### src/rtl/writeback_unit.sv
// Registered writeback stage: picks ALU/link/immediate/load data and drives the
// register-file write port, waiting up to MAX_WAIT cycles for load data.
module writeback_unit #(
    parameter int XLEN     = 32,
    parameter int MAX_WAIT = 8
) (
    input  logic            clk,
    input  logic            reset,
    input  logic            wb_valid,
    output logic            wb_ready,
    input  logic [1:0]      wb_sel,
    input  logic [4:0]      wb_rd,
    input  logic [XLEN-1:0] alu_result,
    input  logic [XLEN-1:0] pc,
    input  logic [XLEN-1:0] imm,
    input  logic [2:0]      ld_funct3,
    input  logic [1:0]      ld_addr_lsb,
    input  logic [XLEN-1:0] mem_rdata,
    input  logic            mem_rvalid,
    output logic            rf_wr_en,
    output logic [4:0]      rf_rd,
    output logic [XLEN-1:0] rf_wr_data,
    output logic            stall,
    output logic            ld_timeout,
    output logic            ld_misalign
);

    localparam logic [0:0] ST_IDLE  = 1'b0;
    localparam logic [0:0] ST_WAIT  = 1'b1;
    localparam logic [1:0] SEL_ALU  = 2'd0;
    localparam logic [1:0] SEL_LINK = 2'd1;
    localparam logic [1:0] SEL_IMM  = 2'd2;
    localparam logic [1:0] SEL_LOAD = 2'd3;
    localparam logic [7:0] CNT_LAST = 8'(MAX_WAIT - 1);

    function automatic logic load_legal(input logic [2:0] f3, input logic [1:0] lsb);
        logic ok;
        case (f3)
            3'b000, 3'b100: ok = 1'b1;
            3'b001, 3'b101: ok = ~lsb[0];
            3'b010:         ok = (lsb == 2'b00);
            default:        ok = 1'b0;
        endcase
        return ok;
    endfunction

    function automatic logic [XLEN-1:0] fmt_load(input logic [2:0] f3, input logic [1:0] lsb,
                                                 input logic [XLEN-1:0] d);
        logic [7:0]      b;
        logic [15:0]     h;
        logic [XLEN-1:0] r;
        b = d[{lsb, 3'b000} +: 8];
        h = d[{lsb[1], 4'b0000} +: 16];
        case (f3)
            3'b000:  r = {{(XLEN-8){b[7]}}, b};
            3'b001:  r = {{(XLEN-16){h[15]}}, h};
            3'b100:  r = {{(XLEN-8){1'b0}}, b};
            3'b101:  r = {{(XLEN-16){1'b0}}, h};
            3'b010:  r = d;
            default: r = '0;
        endcase
        return r;
    endfunction

    logic [0:0]      state_r, state_n;
    logic [7:0]      cnt_r, cnt_n;
    logic [4:0]      ld_rd_r, ld_rd_n;
    logic [2:0]      ld_f3_r, ld_f3_n;
    logic [1:0]      ld_lsb_r, ld_lsb_n;
    logic            wr_s;
    logic            commit_s;
    logic [4:0]      wr_rd_s;
    logic [XLEN-1:0] wr_data_s;
    logic            timeout_n, misalign_n;

    assign wb_ready = (state_r == ST_IDLE);
    assign stall    = (state_r == ST_WAIT);

    // Next-state, write-selection and sticky-flag logic.
    always_comb begin
        state_n    = state_r;
        cnt_n      = cnt_r;
        ld_rd_n    = ld_rd_r;
        ld_f3_n    = ld_f3_r;
        ld_lsb_n   = ld_lsb_r;
        wr_s       = 1'b0;
        wr_rd_s    = 5'd0;
        wr_data_s  = '0;
        timeout_n  = ld_timeout;
        misalign_n = ld_misalign;
        case (state_r)
            ST_IDLE: begin
                if (wb_valid) begin
                    case (wb_sel)
                        SEL_ALU: begin
                            wr_s      = 1'b1;
                            wr_rd_s   = wb_rd;
                            wr_data_s = alu_result;
                        end
                        SEL_LINK: begin
                            wr_s      = 1'b1;
                            wr_rd_s   = wb_rd;
                            wr_data_s = pc + XLEN'(32'd4);
                        end
                        SEL_IMM: begin
                            wr_s      = 1'b1;
                            wr_rd_s   = wb_rd;
                            wr_data_s = imm;
                        end
                        SEL_LOAD: begin
                            if (!load_legal(ld_funct3, ld_addr_lsb)) begin
                                misalign_n = 1'b1;
                            end else if (mem_rvalid) begin
                                wr_s      = 1'b1;
                                wr_rd_s   = wb_rd;
                                wr_data_s = fmt_load(ld_funct3, ld_addr_lsb, mem_rdata);
                            end else begin
                                state_n  = ST_WAIT;
                                cnt_n    = 8'd0;
                                ld_rd_n  = wb_rd;
                                ld_f3_n  = ld_funct3;
                                ld_lsb_n = ld_addr_lsb;
                            end
                        end
                        default: wr_s = 1'b0;
                    endcase
                end else begin
                    state_n = ST_IDLE;
                end
            end
            ST_WAIT: begin
                // Data arriving on the final wait cycle still wins over the timeout.
                if (mem_rvalid) begin
                    wr_s      = 1'b1;
                    wr_rd_s   = ld_rd_r;
                    wr_data_s = fmt_load(ld_f3_r, ld_lsb_r, mem_rdata);
                    state_n   = ST_IDLE;
                end else if (cnt_r == CNT_LAST) begin
                    timeout_n = 1'b1;
                    state_n   = ST_IDLE;
                end else begin
                    cnt_n = cnt_r + 8'd1;
                end
            end
            default: state_n = ST_IDLE;
        endcase
        commit_s = wr_s && (wr_rd_s != 5'd0);
    end

    // State and registered outputs; x0 writes are dropped entirely.
    always_ff @(posedge clk) begin
        if (!reset) begin
            state_r     <= ST_IDLE;
            cnt_r       <= 8'd0;
            ld_rd_r     <= 5'd0;
            ld_f3_r     <= 3'd0;
            ld_lsb_r    <= 2'd0;
            rf_wr_en    <= 1'b0;
            rf_rd       <= 5'd0;
            rf_wr_data  <= '0;
            ld_timeout  <= 1'b0;
            ld_misalign <= 1'b0;
        end else begin
            state_r     <= state_n;
            cnt_r       <= cnt_n;
            ld_rd_r     <= ld_rd_n;
            ld_f3_r     <= ld_f3_n;
            ld_lsb_r    <= ld_lsb_n;
            rf_wr_en    <= commit_s;
            ld_timeout  <= timeout_n;
            ld_misalign <= misalign_n;
            if (commit_s) begin
                rf_rd      <= wr_rd_s;
                rf_wr_data <= wr_data_s;
            end
        end
    end

endmodule

### config.mk
export PLATFORM = ihp-sg13g2
export DESIGN_NAME = writeback_unit
export DESIGN_NICKNAME = d
export VERILOG_FILES = /design/src/rtl/writeback_unit.sv
export SDC_FILE = /design/constraint.sdc
export NUM_CORES = 1
export LEC_CHECK = 0
export CORE_MARGIN = 24
export CORE_UTILIZATION = 45
export DETAILED_ROUTE_END_ITERATION = 16
export DONT_BUFFER_PORTS = 1
export PLACE_DENSITY_LB_ADDON = 0.05
export SLEW_MARGIN = 5
export SYNTH_ARGS = -nofsm -noshare
export SYNTH_HDL_FRONTEND = slang
export SYNTH_SLANG_ARGS = --single-unit
### constraint.sdc
create_clock -name clk -period 3.2 [get_ports clk]
set_input_delay 0 -clock clk [delete_from_list [all_inputs] [get_ports clk]]
set_output_delay 0 -clock clk [all_outputs]
set_load 0.005 [all_outputs]
==> reports/metrics.cfg, run 1 <==
[yosys]
yosys-top-cells-count=109 x a21oi_1, 94 x nand2_1, 73 x o21ai_1
synth_top_area_frac=0.288
synth_top_cell_by_area=dfrbpq_1
synthTopCellsByArea=dfrbpq_1 29%, a21oi_1 9.9%, mux2_1 7.2%
synth.most_common_cell=a21oi_1
ys_seq_area_frac=0.288
netlist_instances=763
ys_types=36
syn_area_um2=10000
synth_ff_type=dfrbpq_1
syn_area_per_cell_um2=13.1
ys_ff_latch=59
yosys_warnings=1

[finish]
final_cell_count_no_fill=898
nets=1039
synthToLayoutAreaGrowth_pct=20.2
layout-drive-gt1-share=0.0278
antenna_cells=0

[placement]
dpl.hpwl_um=25700
gp_congestion=0.600
dpl_worst_slack_ns=1.33
place_inst=794
port_buffers=0

[critical_path]
cp-endpoint=rf_wr_data[21]$_SDFFE_PN0P_
r2r-end=rf_wr_data[21]$_SDFFE_PN0P_
worst_path_max_delay_cell=dlygate4sd3_1
worstPathArrival_ns=2.48
cpLargestDelayFamily=buffers and inverters
crit_type=flop to flop
path_depth=10
path_cells=nor2_1 > and2_1 > buf_1 > buf_1 > nand2_1 > a21oi_1 > a21oi_1 > dlygate4sd3_1 > a21oi_1 > dlygate4sd3_1
worst-path-buf-inv=4
path_common_cell=a21oi_1
rr_worst_depth=10
cp-end-kind=flop
crit_start=ld_f3_r[2]$_SDFFE_PN0P_
worstPathMaxFanout=8
reg2reg_from=ld_f3_r[2]$_SDFFE_PN0P_
start_kind=flop
slowest_delay_ns=0.40
r2r_setup_slack_ns=0.90
worstPathRequired_ns=3.38

[sta]
fin_crit_ns=2.30
rsz0062_at_grt=no
period_share=0.718
setup_tns_ns=0
slew_headroom=0.800
finalSetupViolations=0
finalMaxSlewViolations=0
drv_fanout=1
fmax_mhz=435
worstMarginPinSlew_ns=0.502
fin_worst_skew_ns=0.0116
setup_slack_ns=0.902
holdWs_ns=0.00881
hold_viol=0

[global_route]
grt_pass1_vias=6077
grt_pass1_wl_um=48000
overflow=0
grt_max_degree=42
antenna_found_initial=0
grt_use_total=0.113

[worst_hold_path]
worstHoldPathType=primary input to flop

[die]
num_tap_cells=0
dieArea_um2=38900
core-area_um2=21400
initial_utilization=0.469
io_pins=186
die_w_um=197
die_h_um=197
num_rows=38

[status]
violations=max-fanout violations
status=complete, but fails checks

[cts]
path_clk_slew_ns=0.03
h-tree-depth=4
tritoncts=built
cts.path.max_buffers=2
clkLatencyLatePin_ns=0.30
cts_resized=0
root_buffer=buf_8
cts_buffers=17
numClockSinks=59

[power]
power.leakage_nw=650
ir_drop_mv=5.47
internal_power_mw=1.95
p_clk_frac=0.436
total_power_mw=2.44
power.switching_uw=491
power_density_nw_per_um2=202
p_comb_frac=0.124
seqPwrFrac=0.440
power_switching_share=0.201

[detailed_routing]
viasPerCell=6.91
drc=0
dr.pass1.iters=4
ant_nets=0
routed_wl_um=33500
vias=6202
wl_per_cell_um=37.3
drtIter0Drc=481

[run]
maxCapViolations=0

[power by group through the flow]
| stage | Combinational (mW) | Sequential [mW] | Clock (mW) |
|---|---|---|---|
| 6_report | 0.301 | 1.07 | 1.06 |
| 5_1_grt | 0.328 | 1.08 | 1.11 |
| 2_1_floorplan | 0.195 | 1.07 | 0 |
| 3_3_place_gp | 0.214 | 1.08 | 0 |
| 4_1_cts | 0.292 | 1.08 | 1.07 |
| 3_5_place_dp | 0.216 | 1.08 | 0 |
[layout by cell type (no fill, tap or decap), types with 14 or more instances in the layout]
cell type      count
and2_1            28
buf_1             49
o21ai_1           73
buf_16            16
nand3_1           23
nor2_1            38
dfrbpq_1          59
and3_1            17
a21o_1            14
mux2_1            40
xnor2_1           19
inv_1             27
nand2_1           94
a21oi_1          109
tiehi             59
dlygate4sd3_1     75
a221oi_1          22
a22oi_1           41
nand2b_1          32
[layout make-up]
| type | count | area [um^2] |
|---|---|---|
| Tie cell | 59 | 428 |
| Inverter | 22 | 120 |
| Fill cell | 1223 | 9330 |
| Multi-Input combinational cell | 612 | 6250 |
| Sequential cell | 59 | 2890 |
| Timing Repair Buffer | 124 | 1580 |
| Clock inverter | 5 | 27.2 |
| Clock buffer | 17 | 749 |
[per-layer routing]
layer   global-route usage  vias up  routed length [um]
Metal1                   -     2971                   -
Metal3               0.188      282               15700
Metal5                   0        -                  60
Metal4             0.00568        8                1890
Metal2               0.266     2941               15900
[repair_timing]
item                      CTS  global route
hold buffers               75             0
setup buffers               0             0
hold endpoints to repair   52             0
[worst reg2reg max path, stage delays in order, from the launching register on]
cell and delay (ns):
dfrbpq_1 0.22, nor2_1 0.19, and2_1 0.24, buf_1 0.21
buf_1 0.22, nand2_1 0.09, a21oi_1 0.10, a21oi_1 0.05
dlygate4sd3_1 0.40, a21oi_1 0.08, dlygate4sd3_1 0.38
[worst min path at each step]
stage / start / endpoint / slack [ns] / depth (start not counted)
after detailed placement: reset / ld_timeout$_SDFFE_PN0P_ / 0.12 / 2
after floorplan: wb_rd[0] / rf_rd[0]$_SDFFE_PN0P_ / 0.14 / 2
after global routing: pc[18] / rf_wr_data[18]$_SDFFE_PN0P_ / 0.007 / 3
after CTS: imm[11] / rf_wr_data[11]$_SDFFE_PN0P_ / 0.002 / 3
final: imm[2] / rf_wr_data[2]$_SDFFE_PN0P_ / 0.009 / 3
after global placement: reset / ld_timeout$_SDFFE_PN0P_ / 0.11 / 2
[flip-flops by register name, indices dropped and copies added, names as in the netlist]
| name | flops |
|---|---|
| ld_misalign | 1 |
| ld_lsb_r | 2 |
| ld_timeout | 1 |
| rf_wr_en | 1 |
| ld_rd_r | 5 |
| rf_rd | 5 |
| stall | 1 |
| cnt_r | 8 |
| rf_wr_data | 32 |
| ld_f3_r | 3 |
[metrics by stage]
step / cell area [um^2] / utilization
final: 12000 / 0.564
after global routing: 12000 / 0.564
after CTS: 12000 / 0.561
after detailed placement: 10000 / 0.468
after global placement: 10000 / 0.468
after floorplan: 10400 / -
[cells by family after synthesis]
family                 count (synthesis)  share of synthesized area
AND/OR/NAND/NOR                      288                      0.256
AO/OA/AOI/OAI                        259                      0.259
buffers and inverters                 91                     0.0873
flip-flops                            59                      0.288
multiplexers                          40                     0.0724
XOR/XNOR                              25                     0.0362
other                                  1                   0.000724
(Power assumes the default switching activity.)
==> run 2: changes to the inputs <==
Clock period 3.2 ns to 1.9 ns, I/O delays scaled along.
==> run 2 against run 1 <==
Effect of this change: the flow finishes with violations (negative hold slack, max-fanout violations); sequential share of layout area decreased by 0.069 points; clock skew about the same; fmax increased by 26%; power increased by 67%; clock-buffer cell count unchanged; via count decreased by 0.66%; hold slack got worse by 0.0096 ns; final cell count increased by 0.33%; non-clock buffer count increased by 3; sequential power increased by 69%; routed wire length decreased by 0.68%; critical endpoint is now rf_wr_data[27]$_SDFFE_PN0P_; largest cell class unchanged.
==> reports/metrics.cfg, run 2 (synthesis results as in run 1) <==
[critical_path]
worstPathArrival_ns=1.99
r2r_setup_slack_ns=0.08
worst_path_max_delay_cell=dlygate4sd3_1
worstPathRequired_ns=2.07
cp-end-kind=flop
rr_worst_depth=8
path_cells=mux2_1 > mux2_1 > nand2_1 > buf_1 > nand2_1 > a221oi_1 > a21oi_1 > dlygate4sd3_1
r2r-end=rf_wr_data[27]$_SDFFE_PN0P_
start_kind=flop
reg2reg_from=ld_lsb_r[1]$_SDFFE_PN0P_
worstPathMaxFanout=6
crit_type=flop to flop
slowest_delay_ns=0.39

[finish]
layout-drive-gt1-share=0.0355
largest_register_ffs=32
final_common_cell=a21oi_1
antenna_cells=0
regMostFlops=rf_wr_data
fill_cells=1217
reg.largest.list=rf_wr_data (32), cnt_r (8)
nets=1042
final_cell_mix=108 x a21oi_1, 94 x nand2_1, 73 x o21ai_1, 72 x dlygate4sd3_1
synthToLayoutAreaGrowth_pct=20.5

[detailed_routing]
dr.pass1.iters=5
routed_wl_um=33300
drc=0
drtIter0Drc=461
wl_per_cell_um=37.0
vias=6161
viasPerCell=6.84
ant_nets=0

[cts]
cts_buffers=17
clkLatencyLatePin_ns=0.30
h-tree-depth=4
path_clk_slew_ns=0.03
cts.path.max_buffers=2
tritoncts=built
root_buffer=buf_8
numClockSinks=59

[placement]
gp_congestion=0.603
port_buffers=0
dpl.hpwl_um=25900
dpl_worst_slack_ns=0.454

[sta]
worstMarginPinSlew_ns=0.490
slew_headroom=0.805
fmax_mhz=550
setup_tns_ns=0
finalSetupViolations=0
holdWs_ns=-0.000822
fin_worst_skew_ns=0.0115
fin_crit_ns=1.82
rsz0062_at_grt=no
hold_viol=1
setup_slack_ns=0.0803
finalMaxSlewViolations=0
drv_fanout=1
period_share=0.958

[global_route]
grt_busiest_layer=Metal2
grt_use_total=0.112
grt_pass1_wl_um=47800
metal3_usage=0.183
metal4_usage=0.00614
antenna_found_initial=0
grt_pass1_vias=6065
overflow=0
metal2_usage=0.269
grt_max_degree=42

[power]
ir_drop_mv=3.98
power_density_nw_per_um2=337
power.leakage_nw=651

[run]
maxCapViolations=0

[die]
core-area_um2=21400
io_pins=186
num_rows=38
num_tap_cells=0
die_w_um=197
dieArea_um2=38900
initial_utilization=0.469
die_h_um=197

[status]
status=complete, but fails checks
violations=negative hold slack, max-fanout violations

[worst_hold_path]
hold_start=mem_rdata[23]
hold_depth=4
worstHoldPathType=primary input to flop
min_to=rf_wr_data[7]$_SDFFE_PN0P_

-- run 2: repair_timing --
item,in CTS,in global routing
setup endpoints to repair,0,11
hold buffers,72,0
hold endpoints to repair,53,0
resized for setup,0,5
setup buffers,0,0
-- run 2: how the worst max path moves through the flow --
stage                                        start                     endpoint  slack (ns)  cells past startpoint
after global placement    ld_lsb_r[1]$_SDFFE_PN0P_  rf_wr_data[13]$_SDFFE_PN0P_        0.48                      6
after CTS                         stall$_SDFF_PN0_  rf_wr_data[16]$_SDFFE_PN0P_        0.11                      8
final                     ld_lsb_r[1]$_SDFFE_PN0P_  rf_wr_data[27]$_SDFFE_PN0P_        0.08                      8
after floorplan                   stall$_SDFF_PN0_        cnt_r[3]$_SDFFE_PN0P_        0.73                      9
after detailed placement                     pc[5]  rf_wr_data[30]$_SDFFE_PN0P_        0.45                      6
after global routing      ld_lsb_r[1]$_SDFFE_PN0P_  rf_wr_data[27]$_SDFFE_PN0P_        0.01                      8
-- run 2: per-stage QoR --
stage / total power [mW] / utilization / cells / cell area (um^2)
after floorplan: 2.13 / - / 821 / 10400
after global placement: 2.19 / 0.471 / 801 / 10100
after detailed placement: 2.19 / 0.471 / 801 / 10100
after CTS: 4.08 / 0.562 / 895 / 12000
after global routing: 4.21 / 0.565 / 901 / 12100
final: 4.07 / 0.565 / 901 / 12100
-- run 2: where the power goes --
| group | internal, mW | switching, mW |
|---|---|---|
| Clock | 1.27 | 0.500 |
| Combinational | 0.239 | 0.262 |
| Sequential | 1.77 | 0.0410 |
| Total | 3.27 | 0.803 |
-- run 2: cell type report --
| type | count | area (um^2) | share of cell area |
|---|---|---|---|
| clock buffers | 17 | 749 | 0.0620 |
| multi-input cells | 612 | 6270 | 0.519 |
| repair buffers | 127 | 1600 | 0.132 |
| clock inverters | 5 | 27.2 | 0.00225 |
| tie cells | 59 | 428 | 0.0354 |
| inverters | 22 | 120 | 0.00991 |
| flip-flops and latches | 59 | 2890 | 0.239 |
-- run 2: critical path, delay by kind of cell (launching register included) --
| family | cells | cell delay, ns |
|---|---|---|
| AND/OR/NAND/NOR | 2 | 0.19 |
| AO/OA/AOI/OAI | 2 | 0.28 |
| buffers and inverters | 2 | 0.55 |
| multiplexers | 2 | 0.41 |
| flip-flops | 1 | 0.26 |
-- run 2: routing by layer --
metal	part of all wire	routed length, um
Metal4	0.056	1860
Metal5	0.0013	42
Metal3	0.47	15500
Metal2	0.48	15900
==> run 3: changes to the inputs <==
Settings changed: CELL_PAD_IN_SITES_DETAIL_PLACEMENT from default to 1, CELL_PAD_IN_SITES_GLOBAL_PLACEMENT from default to 1, CORE_UTILIZATION 45 to 44.
==> run 3 against run 2 <==
Effect of this change: fmax fell by 1.3%; sequential cell count did not move; the run still ends with negative hold slack, max-fanout violations unresolved; critical path type unchanged; via count rose by 1.7%; clock power rose by 2%; final area rose by 1.4%; power rose by 1.8%; clock-buffer cell count did not move; sequential share of layout area fell by 0.34 points.
==> reports/metrics.cfg, run 3 (synthesis results as in run 1) <==
[cts]
tritoncts=built
path_clk_slew_ns=0.03
cts_buffers=17
cts.path.max_buffers=2
numClockSinks=59
clkLatencyLatePin_ns=0.31
root_buffer=buf_8
h-tree-depth=4

[placement]
dpl.hpwl_um=27300
gp_congestion=0.602
post_dp_cell_area_um2=10100
place_inst=801
port_buffers=0
dpl_worst_slack_ns=0.361

[critical_path]
worstPathRequired_ns=2.09
worst_path_max_delay_cell=dlygate4sd3_1
start_kind=flop
path_cells=mux2_1 > mux2_1 > nand2_1 > buf_1 > a21oi_1 > nor3_1 > a21oi_1 > dlygate4sd3_1
reg2reg_from=ld_lsb_r[1]$_SDFFE_PN0P_
worstPathArrival_ns=2.03
slowest_delay_ns=0.40
cp-end-kind=flop
worstPathMaxFanout=6
crit_type=flop to flop
crit_start=ld_lsb_r[1]$_SDFFE_PN0P_

[detailed_routing]
dr.pass1.iters=5
vias=6264
drtIter0Drc=405
ant_nets=0
drc=0
viasPerCell=6.85
wl_per_cell_um=39.8
routed_wl_um=36400

[finish]
antenna_cells=0
final_cell_mix=108 x a21oi_1, 94 x nand2_1, 81 x dlygate4sd3_1, 73 x o21ai_1
final_area_um2=12300
synthToLayoutAreaGrowth_pct=22.2
largest_register_ffs=32
reg.largest.list=rf_wr_data (32), cnt_r (8)
nets=1056
final_core_util=0.552
final_common_cell=a21oi_1
final_cell_count_no_fill=915
regMostFlops=rf_wr_data
layout-drive-gt1-share=0.0372

[sta]
period_share=0.970
fin_crit_ns=1.84
slew_headroom=0.822
holdWs_ns=-0.00491
finalSetupViolations=0
worstMarginPinSlew_ns=0.447
finalMaxSlewViolations=0
fmax_mhz=542
fin_worst_skew_ns=0.0227
drv_fanout=1
setup_tns_ns=0
hold_viol=1
setup_slack_ns=0.0562

[worst_hold_path]
worstHoldPathType=primary input to flop
hold_start=wb_sel[0]

[global_route]
grt_pass1_vias=6303
antenna_found_initial=0
grt_max_degree=42
grt_use_total=0.121
grt_pass1_wl_um=51600
overflow=0

[power]
total_power_mw=4.15
p_comb_frac=0.129
internal_power_mw=3.28
power_density_nw_per_um2=338
power_switching_share=0.208
p_clk_frac=0.436
power.switching_uw=863
power.leakage_nw=607
seqPwrFrac=0.436
ir_drop_mv=6.06

[die]
initial_utilization=0.451
num_rows=39
dieArea_um2=39600
core-area_um2=22200
io_pins=186
die_h_um=199
num_tap_cells=0
die_w_um=199

[run]
maxCapViolations=0

[status]
status=complete, but fails checks
violations=negative hold slack, max-fanout violations

## run 3: worst max-delay path, delay by kind of cell, from the launching register on
kind / cells / cell delay [ns]
AND/OR/NAND/NOR: 2 / 0.32
buffers and inverters: 2 / 0.58
multiplexers: 2 / 0.41
AO/OA/AOI/OAI: 2 / 0.20
flip-flops: 1 / 0.24
## run 3: final timing paths
check	to	slack [ns]	cells after the start
max reg2reg	rf_wr_data[16]$_SDFFE_PN0P_	0.06	8
min reg2reg	rf_rd[0]$_SDFFE_PN0P_	0.31	2
max	rf_wr_data[16]$_SDFFE_PN0P_	0.06	8
min	rf_wr_data[12]$_SDFFE_PN0P_	-0.005	3
## run 3: timing repair
action	in CTS	in global routing
endpoints found under the hold margin	53	5
setup buffers	0	4
hold buffers	75	6
resized for setup	0	6
endpoints found under the setup margin	0	11
## run 3: final cells by class
cell class | instances | area, um^2
Inverter | 22 | 120
Multi-Input combinational cell | 612 | 6270
Clock inverter | 5 | 27.2
Fill cell | 1572 | 9960
Timing Repair Buffer | 141 | 1770
Tie cell | 59 | 428
Sequential cell | 59 | 2890
Clock buffer | 17 | 749
## run 3: power groups by stage
stage,Combinational (mW),Sequential (mW),Clock [mW]
after global placement,0.365,1.82,0
after floorplan,0.329,1.80,0
after detailed placement,0.373,1.82,0
after CTS,0.501,1.81,1.82
final,0.533,1.81,1.81
after global routing,0.577,1.82,1.89
## run 3: per-layer routing
layer / wire length [um] / GRT usage / vias up
Metal5: 2 / 0 / -
Metal4: 1410 / 0.00169 / 2
Metal3: 16900 / 0.199 / 199
Metal2: 18100 / 0.292 / 3060
Metal1: - / - / 3003
